**src/rtl/ram_arbiter_if.sv**
```systemverilog
// Bundle of the two requester ports and the single Ram port of the arbiter.
// The arbiter uses the slave view; requesters and the Ram model use the master view.
interface ram_arbiter_if #(
  parameter int ADDR_W = 8,
  parameter int DATA_W = 8
) ();
  logic              req0, req1;
  logic              we0, we1;
  logic [ADDR_W-1:0] addr0, addr1;
  logic [DATA_W-1:0] wdata0, wdata1;
  logic              ack0, ack1;
  logic              err0, err1;
  logic [DATA_W-1:0] rdata0, rdata1;
  logic              ram_mem_write;
  logic              ram_mem_read;
  logic [ADDR_W-1:0] ram_address;
  logic [DATA_W-1:0] ram_write_data;
  logic [DATA_W-1:0] ram_data_in;

  modport slave (
    input  req0, req1, we0, we1, addr0, addr1, wdata0, wdata1, ram_data_in,
    output ack0, ack1, err0, err1, rdata0, rdata1,
    output ram_mem_write, ram_mem_read, ram_address, ram_write_data
  );

  modport master (
    output req0, req1, we0, we1, addr0, addr1, wdata0, wdata1, ram_data_in,
    input  ack0, ack1, err0, err1, rdata0, rdata1,
    input  ram_mem_write, ram_mem_read, ram_address, ram_write_data
  );
endinterface

```
**src/rtl/ram_arbiter.sv**
```systemverilog
// Two-port round-robin arbiter sequencing single-cycle accesses to a shared Ram.
// Each grant runs IDLE -> ACCESS -> DONE; out-of-range addresses never strobe the Ram.
module ram_arbiter #(
  parameter int ADDR_W = 8,
  parameter int DATA_W = 8,
  parameter int DEPTH  = 64
) (
  input logic        clk,
  input logic        reset,
  ram_arbiter_if.slave bus
);
  typedef enum logic [1:0] {IDLE, ACCESS, DONE} state_t;

  state_t            state_q;
  logic              last_grant_q;
  logic              port_q;
  logic              we_q;
  logic [ADDR_W-1:0] addr_q;
  logic [DATA_W-1:0] wdata_q;
  logic              ack0_q, ack1_q, err0_q, err1_q;
  logic [DATA_W-1:0] rdata0_q, rdata1_q;

  logic grant_valid_d;
  logic grant_port_d;
  logic in_range;

  always_comb begin
    grant_valid_d = bus.req0 | bus.req1;
    grant_port_d  = 1'b0;
    if (bus.req0 && bus.req1) begin
      grant_port_d = ~last_grant_q;
    end else if (bus.req1) begin
      grant_port_d = 1'b1;
    end
  end

  assign in_range = (32'(addr_q) < 32'(DEPTH));

  always_ff @(posedge clk) begin
    if (reset) begin
      state_q      <= IDLE;
      last_grant_q <= 1'b1;
      port_q       <= 1'b0;
      we_q         <= 1'b0;
      addr_q       <= '0;
      wdata_q      <= '0;
      ack0_q       <= 1'b0;
      ack1_q       <= 1'b0;
      err0_q       <= 1'b0;
      err1_q       <= 1'b0;
      rdata0_q     <= '0;
      rdata1_q     <= '0;
    end else begin
      ack0_q <= 1'b0;
      ack1_q <= 1'b0;
      err0_q <= 1'b0;
      err1_q <= 1'b0;
      case (state_q)
        IDLE: begin
          if (grant_valid_d) begin
            last_grant_q <= grant_port_d;
            port_q       <= grant_port_d;
            we_q         <= grant_port_d ? bus.we1    : bus.we0;
            addr_q       <= grant_port_d ? bus.addr1  : bus.addr0;
            wdata_q      <= grant_port_d ? bus.wdata1 : bus.wdata0;
            state_q      <= ACCESS;
          end
        end
        ACCESS: begin
          // Ack/err are registered here so they appear exactly during DONE.
          ack0_q <= ~port_q;
          ack1_q <= port_q;
          err0_q <= ~port_q & ~in_range;
          err1_q <= port_q & ~in_range;
          if (!port_q) begin
            if (!in_range)  rdata0_q <= '0;
            else if (!we_q) rdata0_q <= bus.ram_data_in;
          end else begin
            if (!in_range)  rdata1_q <= '0;
            else if (!we_q) rdata1_q <= bus.ram_data_in;
          end
          state_q <= DONE;
        end
        DONE: begin
          state_q <= IDLE;
        end
        default: begin
          state_q <= IDLE;
        end
      endcase
    end
  end

  // Strobes are masked by reset so an interrupted access never reaches the Ram.
  assign bus.ram_mem_write  = (state_q == ACCESS) && !reset && in_range && we_q;
  assign bus.ram_mem_read   = (state_q == ACCESS) && !reset && in_range && !we_q;
  assign bus.ram_address    = addr_q;
  assign bus.ram_write_data = wdata_q;
  assign bus.ack0           = ack0_q;
  assign bus.ack1           = ack1_q;
  assign bus.err0           = err0_q;
  assign bus.err1           = err1_q;
  assign bus.rdata0         = rdata0_q;
  assign bus.rdata1         = rdata1_q;
endmodule
```
**src/flat_wrapper.sv**
```systemverilog
// flat-port wrapper written by rule: the top's interface ports become plain ports
module ram_arbiter_flat 
#(
  parameter int ADDR_W = 8,
  parameter int DATA_W = 8,
  parameter int DEPTH  = 64
)
  (clk, reset, bus_req0, bus_req1, bus_we0, bus_we1, bus_addr0, bus_addr1, bus_wdata0, bus_wdata1, bus_ram_data_in, bus_ack0, bus_ack1, bus_err0, bus_err1, bus_rdata0, bus_rdata1, bus_ram_mem_write, bus_ram_mem_read, bus_ram_address, bus_ram_write_data);
  ram_arbiter_if #(.ADDR_W(ADDR_W), .DATA_W(DATA_W)) bus_i ();
  input logic clk;
  input logic reset;
  input wire logic [$bits(bus_i.req0)-1:0] bus_req0;
  input wire logic [$bits(bus_i.req1)-1:0] bus_req1;
  input wire logic [$bits(bus_i.we0)-1:0] bus_we0;
  input wire logic [$bits(bus_i.we1)-1:0] bus_we1;
  input wire logic [$bits(bus_i.addr0)-1:0] bus_addr0;
  input wire logic [$bits(bus_i.addr1)-1:0] bus_addr1;
  input wire logic [$bits(bus_i.wdata0)-1:0] bus_wdata0;
  input wire logic [$bits(bus_i.wdata1)-1:0] bus_wdata1;
  input wire logic [$bits(bus_i.ram_data_in)-1:0] bus_ram_data_in;
  output wire logic [$bits(bus_i.ack0)-1:0] bus_ack0;
  output wire logic [$bits(bus_i.ack1)-1:0] bus_ack1;
  output wire logic [$bits(bus_i.err0)-1:0] bus_err0;
  output wire logic [$bits(bus_i.err1)-1:0] bus_err1;
  output wire logic [$bits(bus_i.rdata0)-1:0] bus_rdata0;
  output wire logic [$bits(bus_i.rdata1)-1:0] bus_rdata1;
  output wire logic [$bits(bus_i.ram_mem_write)-1:0] bus_ram_mem_write;
  output wire logic [$bits(bus_i.ram_mem_read)-1:0] bus_ram_mem_read;
  output wire logic [$bits(bus_i.ram_address)-1:0] bus_ram_address;
  output wire logic [$bits(bus_i.ram_write_data)-1:0] bus_ram_write_data;
  assign bus_i.req0 = bus_req0;
  assign bus_i.req1 = bus_req1;
  assign bus_i.we0 = bus_we0;
  assign bus_i.we1 = bus_we1;
  assign bus_i.addr0 = bus_addr0;
  assign bus_i.addr1 = bus_addr1;
  assign bus_i.wdata0 = bus_wdata0;
  assign bus_i.wdata1 = bus_wdata1;
  assign bus_i.ram_data_in = bus_ram_data_in;
  assign bus_ack0 = bus_i.ack0;
  assign bus_ack1 = bus_i.ack1;
  assign bus_err0 = bus_i.err0;
  assign bus_err1 = bus_i.err1;
  assign bus_rdata0 = bus_i.rdata0;
  assign bus_rdata1 = bus_i.rdata1;
  assign bus_ram_mem_write = bus_i.ram_mem_write;
  assign bus_ram_mem_read = bus_i.ram_mem_read;
  assign bus_ram_address = bus_i.ram_address;
  assign bus_ram_write_data = bus_i.ram_write_data;
  ram_arbiter #(.ADDR_W(ADDR_W), .DATA_W(DATA_W), .DEPTH(DEPTH)) u_core (.clk(clk), .reset(reset), .bus(bus_i));
endmodule
```
**config.mk**
```make
export PLATFORM = asap7
export DESIGN_NAME = ram_arbiter_flat
export DESIGN_NICKNAME = d
export VERILOG_FILES = /design/src/rtl/ram_arbiter_if.sv /design/src/rtl/ram_arbiter.sv /design/src/flat_wrapper.sv
export SDC_FILE = /design/constraint.sdc
export NUM_CORES = 1
export LEC_CHECK = 0
export BUFFER_PORTS_ARGS = -buffer_cell BUFx2_ASAP7_75t_R
export CORE_MARGIN = 1
export CORE_UTILIZATION = 34
export CORNER = BC
export CTS_CLUSTER_DIAMETER = 15
export DETAILED_ROUTE_END_ITERATION = 10
export PLACE_DENSITY = 0.68
export SETUP_SLACK_MARGIN = 30.0
export SLEW_MARGIN = 20
export SYNTH_ARGS = -nofsm -noshare
export SYNTH_HDL_FRONTEND = slang
export SYNTH_SLANG_ARGS = --single-unit
```
**constraint.sdc**
```tcl
# times in ps, capacitances in fF
create_clock -name clk -period 140 [get_ports clk]
set_input_delay 0 -clock clk [delete_from_list [all_inputs] [get_ports clk]]
set_output_delay 0 -clock clk [all_outputs]
set_load 1 [all_outputs]
```
# Word-level counts from Yosys, hierarchy flattened
# Cells that the tools add are included.
dict set report word_totals {
  out_inout_bits 38
  elab_cells 44
  ff_bits 41
  in_bits 46
}
dict set report op_classes {
  eq_ne 3
  n_reduce_logical 12
  order_cmp 1
  mux 9
  bitwise_logic 7
}
# op count
set op_table {}
lappend op_table {{$mux W8} 4}
lappend op_table {{$lt A8 B7 Y1 const B} 1}
lappend op_table {{$reduce_and A3 Y1} 2}
lappend op_table {{$logic_and A1 B1 Y1} 5}
lappend op_table {{$not A1 Y1} 4}
lappend op_table {{$pmux W2 S2} 1}
lappend op_table {{$mux W1} 3}
lappend op_table {{$and A1 B1 Y1} 2}
lappend op_table {{$eq A2 B1 Y1 const B} 1}
lappend op_table {{$logic_not A1 Y1} 2}
lappend op_table {{$logic_not A2 Y1} 1}
lappend op_table {{$mux W2} 1}
lappend op_table {{$ne A2 B1 Y1 const B} 1}
lappend op_table {{$ne A2 B2 Y1 const B} 1}
lappend op_table {{$reduce_and A2 Y1} 1}
lappend op_table {{$reduce_or A2 Y1} 1}
lappend op_table {{$or A1 B1 Y1} 1}

# Depth between registers and ports, before layout
# Gate-level depths: netlist of the first run.
dict set report logic_depth {
  depth_word 4
  mapped_depth 6
  mapped_depth_nobuf 4
}

# Worst setup path after synthesis of the first run
# Ideal clock, no wire load.
dict set report synth_path {
  path_type {reg-to-reg}
  start {reg u_core.addr_q[6], in the netlist u_core.bus.ram_address[6]}
  end {reg u_core.rdata0_q[7], in the netlist u_core.bus.rdata0[7]}
  path_slack_ps -22.3
  arrival_ps 147.2
  t_required_ps 125.0
  path_buffers 2
  stages_incl_launch_ff 7
  setup_time_ps 15.0
  cell_sequence {DFFHQNx1 > NAND2x2 > OA211x2 > BUFx6f > BUFx12f > AND4x1 > AO21x2}
}
dict set report synth_via {
  elab_chain_len 3
  elab_cells_between_ends 4
  cone_classes {1 x order compare; 1 x eq/ne; 1 x mux; 1 x reduce/logical}
}
# item line
set synth_lines {}
lappend synth_lines {{start, declared} ram_arbiter.sv:18} ;# logic [ADDR_W-1:0] addr_q;
lappend synth_lines {{start signal, assigned} ram_arbiter.sv:64} ;# addr_q <= grant_port_d ? bus.addr1 : bus.addr0;
lappend synth_lines {{$lt A8 B7 Y1 (*)} ram_arbiter.sv:37} ;# assign in_range = (32'(addr_q) < 32'(DEPTH));
lappend synth_lines {{$ne A2 B2 Y1 (no source line)} n/a}
lappend synth_lines {{$reduce_and A3 Y1 (no source line)} n/a}
lappend synth_lines {{end signal, assigned} ram_arbiter.sv:77} ;# else if (!we_q) rdata0_q <= bus.ram_data_in;
lappend synth_lines {{end, declared} ram_arbiter.sv:21} ;# logic [DATA_W-1:0] rdata0_q, rdata1_q;
# Every way passes the cells marked *; elsewhere a longest branch is shown, timed or not.
# A chain may end at the register's enable or synchronous reset.

# Worst setup path after layout of the first run
dict set report layout_path {
  start {reg u_core.state_q[0]}
  end {out bus_ram_mem_write}
}
dict set report layout_via {
  elab_chain_len 4
}
# item line
set layout_lines {}
lappend layout_lines {{start, declared} ram_arbiter.sv:14} ;# state_t state_q;
lappend layout_lines {{start signal, assigned} ram_arbiter.sv:41} ;# state_q <= IDLE;
lappend layout_lines {{start signal, assigned} ram_arbiter.sv:66} ;# state_q <= ACCESS;
lappend layout_lines {{start signal, assigned} ram_arbiter.sv:82} ;# state_q <= DONE;
lappend layout_lines {{$eq A2 B1 Y1} ram_arbiter.sv:95} ;# assign bus.ram_mem_write = (state_q == ACCESS) && !reset && in_range && we_q;
lappend layout_lines {{$logic_and A1 B1 Y1 (3 in a row)} ram_arbiter.sv:95}
lappend layout_lines {{end, declared} flat_wrapper.sv:27} ;# output wire logic [$bits(bus_i.ram_mem_write)-1:0] bus_ram_mem_write;
# No other way between the ends.

==> results of run 1 <==
flip-flops by register name, indices dropped and copies added, names as in the netlist, 2 cells and up:
name                       flops
u_core.bus.ram_address         8
u_core.bus.rdata1              8
u_core.bus.rdata0              8
u_core.bus.ram_write_data      8
u_core.state_q                 2
layer usage:
metal	routed length [µm]	part of all wire [%]	track usage, %
M2	263	35	15.0
M6	0	0	0
M7	0	0	0
M5	36	4.8	2.73
M3	349	47	15.4
M4	97	13	4.64
how the worst min path moves through the flow:
stage	startpoint	endpoint	slack [ps]	cells after the start
after floorplan	bus_ram_data_in[0]	u_core.bus.rdata1[0]	13	2
after global placement	bus_ram_data_in[0]	u_core.bus.rdata0[0]	27	3
after detailed placement	bus_ram_data_in[5]	u_core.bus.rdata0[5]	27	3
after CTS	reset	u_core.bus.rdata0[4]	2	4
after global routing	reset	u_core.bus.rdata0[2]	2	4
final	reset	u_core.bus.rdata0[4]	2	4
stage by stage:
stage / power (W) / setup TNS [ps] / util (%)
after detailed placement: 0.000815 / -110 / 45.3
after global routing: 0.00118 / -332 / 57.3
after floorplan: 0.000737 / -286 / -
after global placement: 0.000814 / -82.2 / 45.3
final: 0.00114 / -204 / 57.3
after CTS: 0.00113 / -166 / 56.0
area by class of cell:
cell class / count / area [µm²] / share of cell area (%)
flip-flops and latches: 41 / 12.0 / 25.7
clock buffers: 7 / 0.671 / 1.44
inverters: 41 / 1.87 / 4.01
well taps: 66 / 1.92 / 4.13
multi-input cells: 139 / 13.7 / 29.4
repair buffers: 206 / 16.5 / 35.4
kinds of logic (layout without fill, tap and decap cells):
group	after synthesis	in the layout	share of synthesized area [%]
compound gates	75	75	25.5
simple gates	64	64	21.5
buf+inv	57	254	11.6
flops	41	41	41.5
cells in the final DEF (no fill, tap or decap):
cell type and count:
AND4x2 10, OAI21x1 3, OA21x2 35, DFFHQNx2 1, DFFHQNx1 40, INVx2 2
AND4x1 8, NAND2x2 3, BUFx3 27, OA211x2 2, BUFx6f 14, INVx4 1
AO21x1 27, BUFx12 1, AND3x1 2, BUFx2 170, BUFx4f 1, INVx1 38
NOR2x1 18, AND2x4 1, AND3x4 1, AO21x2 8, AND2x2 21
what timing repair did:
item | CTS | global route
hold buffers | 88 | 0
cloned | 3 | 0
setup endpoints to repair | 44 | 55
setup buffers | 7 | 11
resized for setup | 23 | 4
pin swaps | 11 | 4
endpoints found under the hold margin | 34 | 0
report_power, final:
part	switching (W)	internal, W	total, W	leakage [nW]
Combinational	0.000156	0.000238	0.000395	23.5
Clock	0.000142	0.000106	0.000248	0.489
Sequential	0.0000157	0.000486	0.000502	6.69
worst max-delay path, cell delays in order (launching register included):
cell and delay [ps]:
DFFHQNx1 42, INVx1 12, AND3x4 22, AND4x2 24, BUFx3 13
==> results.json, run 1 <==
{
  "vias": 2740,
  "r2r-end": "u_core.port_q",
  "synth_area_leaders": "DFFHQNx1 41%, OA21x2 12%, AO21x1 8.2%, AND2x2 6.7%, INVx1 6.2%",
  "rsz0062_at_grt": "true",
  "synthFlopType": "DFFHQNx1",
  "arrival_ps": 153,
  "period_minus_slack_ps": 153,
  "syn_inst": 237,
  "grt_max_degree": 21,
  "cts_tree": "built",
  "final_cells": 500,
  "drt_iter0_markers": 63,
  "htreeDepth": 2,
  "ys_ff_latch": 41,
  "layout.nets": 480,
  "cts.sinks": 41,
  "final_area_um2": 46.6,
  "finClkSkew_ps": 3.90,
  "clk_path_buf_depth": 2,
  "cts_made_buffers": 5,
  "layout-drive-gt1-share_pct": 68.7,
  "holdCritPathClass": "input pin to flip-flop",
  "grt_pass1_wl_um": 1260,
  "die_y_um": 11.2,
  "holdWs_ps": 2.39,
  "core_area_um2": 81.3,
  "synth_cell_types": 18,
  "reg2regPathDepth": 6,
  "gp_congestion": 0.546,
  "areaGrowthSynthToFinish_pct": 61.7,
  "nFillCells": 448,
  "clkLatencyLatePin_ps": 40,
  "drv_slew": 0,
  "violations": "setup timing",
  "firstDrtPassIters": 3,
  "cp_max_fo": 4,
  "hold_violations": 0,
  "syn_avg_cell_area_um2": 0.122,
  "syn-cell-area_um2": 28.8,
  "syn_nets": 283,
  "start_util_pct": 35.4,
  "maxCapViolCount": 0,
  "post-route-drc-count": 0,
  "ir_worst_vdd_mv": 7.88,
  "p_leak_nw": 30.7,
  "fin_crit_sh_pct": 109,
  "run_status": "finished, violations left",
  "clk_pin_slew_ps": 28,
  "critPathCaptureType": "output port",
  "ioPinCount": 84,
  "cp-start-kind": "flip-flop",
  "rr_startpoint": "u_core.state_q[0]",
  "setup_slack_ps": -13.2,
  "slew-limit-headroom_pct": 83.5,
  "root_buffer": "BUFx2",
  "ff2ff_setup_slack_ps": -10,
  "die_x_um": 11.2,
  "grtUsageTotal_pct": 7.74,
  "placementRows": 33,
  "portBuffers": 83,
  "synth_top_area_share_pct": 41.5,
  "endpoint": "bus_ram_mem_write",
  "p_per_area_nw_per_um2": 24600,
  "detail_route.wirelength_um": 747,
  "vias_per_cell": 5.48,
  "async_flop_share_pct": 0,
  "crit_type": "flip-flop to output port",
  "pre_cts_ws_ps": -7.75,
  "placed_area_um2": 36.8,
  "fp.dieArea_um2": 126,
  "setup_viol": 36,
  "grt_pass1_vias": 2748,
  "cp-startpoint": "u_core.state_q[0]",
  "fmax_ghz": 6.53,
  "yosysWarnings": 1,
  "yosys-top-cells-count": "41 x DFFHQNx1, 41 x INVx1, 35 x OA21x2, 27 x AO21x1, 22 x AND2x2",
  "yosysSeqAreaShare_pct": 41.5,
  "synth_top_cell_by_area": "DFFHQNx1",
  "wire_per_inst_um": 1.49,
  "detail-route-antenna-nets": 0,
  "antenna_cells": 0,
  "dp_hpwl_um": 458,
  "overflow": 0,
  "worst_ep_required_time_ps": 140,
  "placedCellCount": 384,
  "worst_pin_slew_ps": 52.8
}
Note: power is estimated with default switching activity, not from simulation.
==> run 2, diff against run 1 <==
- TNS_END_PERCENT: not set -> 20
==> run 2 against run 1 <==
The flow still finishes with violations (setup timing); final area is 3.8% lower; worst hold slack worse by 1.0 ps; cell count is 3.6% lower; sequential share of layout area is 1.0 points higher; clock power is 21% higher.
==> results.json, run 2 (synthesized netlist as in run 1, its figures left out) <==
{
  "multiInputGateArea_um2": 13.7,
  "ir_worst_vdd_mv": 8.17,
  "critPathCaptureType": "output port",
  "gp_congestion": 0.563,
  "arrival_ps": 151,
  "sequential_cell_area_um2": 12.0,
  "hp-start": "bus_req1",
  "crit_type": "flip-flop to output port",
  "maxCapViolCount": 0,
  "clkLatencyLatePin_ps": 39,
  "ff2ff_setup_slack_ps": -8,
  "rr_startpoint": "u_core.bus.ram_address[6]",
  "worst_pin_slew_ps": 65.5,
  "drv_slew": 0,
  "grt_max_degree": 21,
  "whs_endpoint": "u_core.bus.ram_address[1]",
  "vias": 2665,
  "cp_max_fo": 3,
  "die_y_um": 11.2,
  "firstDrtPassIters": 4,
  "run_status": "finished, violations left",
  "fin_crit_sh_pct": 108,
  "fp.dieArea_um2": 126,
  "detail-route-antenna-nets": 0,
  "clk_path_buf_depth": 2,
  "layout-drive-gt1-share_pct": 67.1,
  "antenna_cells": 0,
  "violations": "setup timing",
  "grt_pass1_wl_um": 1180,
  "grt_pass1_vias": 2729,
  "r2r-end": "u_core.bus.rdata0[1]",
  "period_minus_slack_ps": 151,
  "slew-limit-headroom_pct": 79.5,
  "wire_per_inst_um": 1.47,
  "portBuffers": 83,
  "reg2regPathDepth": 5,
  "cts_made_buffers": 5,
  "layout_common_cells": "165 x BUFx2, 41 x DFFHQNx1, 39 x INVx1",
  "cts.sinks": 41,
  "p_per_area_nw_per_um2": 26100,
  "areaGrowthSynthToFinish_pct": 55.5,
  "detail_route.wirelength_um": 707,
  "cts_tree": "built",
  "final_common_cell": "BUFx2",
  "nFillCells": 419,
  "vias_per_cell": 5.53,
  "rsz0062_at_grt": "true",
  "htreeDepth": 2,
  "p_leak_nw": 28.3,
  "holdPathStages": 4,
  "setup_viol": 27,
  "wl_m2_um": 255,
  "layout.nets": 461,
  "overflow": 0,
  "worst_ep_required_time_ps": 140,
  "core_area_um2": 81.3,
  "holdCritPathClass": "input pin to flip-flop",
  "cp-start-kind": "flip-flop",
  "wl_m3_um": 324,
  "die_x_um": 11.2,
  "routed.top_layer": "M5",
  "final_util_pct": 55.1,
  "post-route-drc-count": 0,
  "root_buffer": "BUFx2",
  "clk_pin_slew_ps": 28,
  "dp_hpwl_um": 468,
  "finClkSkew_ps": 3.32,
  "fmax_ghz": 6.61,
  "drt_iter0_markers": 52,
  "placementRows": 33,
  "holdWs_ps": 1.34,
  "setup_slack_ps": -11.3,
  "grtUsageTotal_pct": 7.20,
  "dr_wl_m4_um": 107,
  "ioPinCount": 84,
  "start_util_pct": 35.4,
  "hold_violations": 0
}
[run 2: final cells by class]
cell class | instances | area share [%]
clock buffers | 8 | 2.02
repair buffers | 187 | 32.4
multi-input cells | 139 | 30.6
inverters | 41 | 4.07
flip-flops and latches | 41 | 26.7
well taps | 66 | 4.30
[run 2: how the worst max path moves through the flow]
stage	startpoint	depth (start not counted)	endpoint
finish	u_core.state_q[0]	4	bus_ram_mem_read
global route	u_core.state_q[0]	4	bus_ram_mem_read
CTS	u_core.state_q[0]	4	bus_ram_mem_read
detailed placement	u_core.bus.ram_address[7]	5	u_core.bus.rdata0[6]
global placement	u_core.bus.ram_address[7]	5	u_core.bus.rdata0[6]
floorplan	u_core.bus.ram_address[7]	6	u_core.bus.rdata0[7]
[run 2: timing repair]
item                                    CTS  global route
resized for setup                        15             4
pin swaps                                12             3
endpoints found under the setup margin   44            48
hold endpoints to repair                 33             0
hold buffers                             84             0
cloned                                    2             0
setup buffers                             2             0
[run 2: metrics by stage]
stage               TNS (ps)  worst slack (ps)  cells  total power [W]  cell area, µm²
detailed placement     -95.2             -8.91    386         0.000819            37.0
finish                  -130             -11.3    482          0.00117            44.8
global placement       -76.2             -6.94    386         0.000819            37.0
global route            -268             -17.9    482          0.00120            44.8
floorplan               -315             -21.3    237         0.000726            28.8
CTS                     -141             -13.0    482          0.00117            44.7
[run 2: metal layers]
metal  vias to the layer above  global-route usage [%]
M2                        1336                    13.9
M7                           -                       0
M6                           0                       0
M5                           0                    1.82
M3                         174                    14.4
M1                        1125                       -
M4                          30                    5.13
[run 2: worst max-delay path: stages, from the launching register on]
cell,delay [ps]
DFFHQNx1,42
INVx1,12
AND3x4,21
AND4x2,24
BUFx3,13
[run 2: power breakdown]
part	leakage [nW]	total, W	internal, W	switching, W
logic	20.9	0.000368	0.000217	0.000151
clock network	0.718	0.000300	0.000154	0.000146
registers	6.64	0.000502	0.000486	0.0000162
==> run 3, diff against run 2 <==
- CAP_MARGIN: not set -> 20
- CELL_PAD_IN_SITES_DETAIL_PLACEMENT: not set -> 0
- CELL_PAD_IN_SITES_GLOBAL_PLACEMENT: not set -> 1
- PLACE_DENSITY: 0.68 -> 0.83
==> run 3 against run 2 <==
The run still ends with setup timing unresolved; via count down 1.2%; count of clock-buffer cells in the layout unchanged; critical endpoint is now bus_ram_mem_write; first-iteration DRC count decreased by 17%; total power barely moved; wire length rose by 0.99%; setup slack got worse by 0.98 ps; clock skew fell by 0.25 ps; fmax shrank 0.64%.
==> results.json, run 3 (synthesized netlist as in run 1, its figures left out) <==
{
  "switching_share_pct": 26.7,
  "cts.sinks": 41,
  "holdPathStages": 4,
  "detail_route.wirelength_um": 714,
  "grtUsageTotal_pct": 7.44,
  "r2r-end": "u_core.bus.rdata0[4]",
  "overflow": 0,
  "worst_pin_slew_ps": 67.5,
  "finClkSkew_ps": 3.07,
  "worst_ep_required_time_ps": 140,
  "pwr-share-seq_pct": 42.9,
  "clk_pin_slew_ps": 27,
  "die_x_um": 11.2,
  "final_cells": 483,
  "fp.dieArea_um2": 126,
  "dp_hpwl_um": 482,
  "antenna_cells": 0,
  "violations": "setup timing",
  "crit_buf_inv": 2,
  "holdCritPathClass": "input pin to flip-flop",
  "vias_per_cell": 5.45,
  "portBuffers": 83,
  "power.share.clock_pct": 25.6,
  "setup_slack_ps": -12.3,
  "run_status": "finished, violations left",
  "drt_iter0_markers": 43,
  "rr_startpoint": "u_core.bus.ram_address[6]",
  "areaGrowthSynthToFinish_pct": 56.1,
  "p_int_w": 0.000858,
  "cts_made_buffers": 5,
  "firstDrtPassIters": 3,
  "start_util_pct": 35.4,
  "wire_per_inst_um": 1.48,
  "post-route-drc-count": 0,
  "gp_congestion": 0.559,
  "cpMaxStageDelayCell": "DFFHQNx1",
  "whs_endpoint": "u_core.state_q[1]",
  "ir_worst_vdd_mv": 6.84,
  "hp-start": "reset",
  "setup_viol": 26,
  "grt_max_degree": 21,
  "rsz0062_at_grt": "true",
  "htreeDepth": 2,
  "final_common_cell": "BUFx2",
  "layout.nets": 462,
  "clkLatencyLatePin_ps": 39,
  "fin_crit_sh_pct": 109,
  "ff2ff_setup_slack_ps": -9,
  "holdWs_ps": 5.33,
  "p_sw_w": 0.000313,
  "crit_type": "flip-flop to output port",
  "core_area_um2": 81.3,
  "cp_top_family": "simple AND/OR/NAND/NOR gates",
  "nFillCells": 445,
  "grt_pass1_vias": 2656,
  "final_util_pct": 55.3,
  "cts_tree": "built",
  "combPwrFrac_pct": 31.5,
  "grt_pass1_wl_um": 1200,
  "die_y_um": 11.2,
  "p_per_area_nw_per_um2": 26000,
  "period_minus_slack_ps": 152,
  "pre_cts_ws_ps": -9.62,
  "drv_slew": 0,
  "placedCellCount": 386,
  "root_buffer": "BUFx2",
  "layout-drive-gt1-share_pct": 67.1,
  "hold_violations": 0,
  "ioPinCount": 84,
  "maxCapViolCount": 0,
  "cp-start-kind": "flip-flop",
  "fmax_ghz": 6.57,
  "arrival_ps": 152,
  "layout_common_cells": "160 x BUFx2, 41 x DFFHQNx1, 39 x INVx1",
  "cp_max_fo": 4,
  "path_cells": "INVx1, AND3x4, AND4x2, BUFx3",
  "clk_path_buf_depth": 2,
  "p_leak_nw": 28.5,
  "critPathCaptureType": "output port",
  "detail-route-antenna-nets": 0,
  "slew-limit-headroom_pct": 78.9,
  "reg2regPathDepth": 5,
  "worst_path_largest_cell_delay_ps": 42,
  "vias": 2634,
  "placementRows": 33
}
-- run 3: cell types whose count changed in the layout (fill, tap and decap cells not counted), sizes merged --
cell and change:
BUF +1
-- run 3: area by class of cell --
type,count,area [µm²],area share [%]
Timing Repair Buffer,188,14.7,32.6
Inverter,41,1.82,4.05
Tap cell,66,1.92,4.28
Clock buffer,8,0.904,2.01
Multi-Input combinational cell,139,13.7,30.4
Sequential cell,41,12.0,26.6
-- run 3: tightest hold or removal path, stage by stage --
cell and delay (ps):
BUFx2 14, INVx1 9, AND3x4 21, BUFx3 14
-- run 3: worst max-delay path by stage --
stage	end	cells past startpoint	slack, ps	from
2_1_floorplan	u_core.bus.rdata0[7]	6	-21	u_core.bus.ram_address[7]
3_3_place_gp	u_core.bus.rdata0[6]	5	-7	u_core.bus.ram_address[7]
3_5_place_dp	u_core.bus.rdata0[4]	5	-10	u_core.bus.ram_address[7]
4_1_cts	bus_ram_mem_write	4	-13	u_core.state_q[0]
5_1_grt	bus_ram_mem_write	4	-21	u_core.state_q[0]
6_report	bus_ram_mem_write	4	-12	u_core.state_q[0]
-- run 3: power by group through the flow --
stage | clock [W] | combinational [W] | sequential [W]
floorplan | 0 | 0.000206 | 0.000520
detailed placement | 0 | 0.000300 | 0.000520
finish | 0.000300 | 0.000369 | 0.000502
CTS | 0.000302 | 0.000366 | 0.000502
global route | 0.000314 | 0.000386 | 0.000504
global placement | 0 | 0.000299 | 0.000519
-- run 3: repair_timing --
action	4_1_cts	5_1_grt
endpoints found under the setup margin	44	53
gates resized for setup	15	10
hold endpoints to repair	33	0
setup buffers	2	0
hold buffers	85	0
cloned	2	0
pin swaps	22	11
-- run 3: per-layer routing --
layer  wire [µm]  up-vias  GRT usage (%)
M7             0        -              0
M6             0        0              0
M5            30        0           2.46
M4            99       34           4.81
M3           329      159           14.8
M2           254     1314           14.3
M1             -     1127              -
-- run 3: stage by stage --
| stage | power (W) | TNS (ps) | instance area [µm²] |
|---|---|---|---|
| after floorplan | 0.000726 | -315 | 28.8 |
| after global placement | 0.000818 | -78.1 | 37.0 |
| after detailed placement | 0.000820 | -109 | 37.0 |
| after CTS | 0.00117 | -144 | 44.8 |
| after global routing | 0.00120 | -328 | 45.0 |
| final | 0.00117 | -141 | 45.0 |
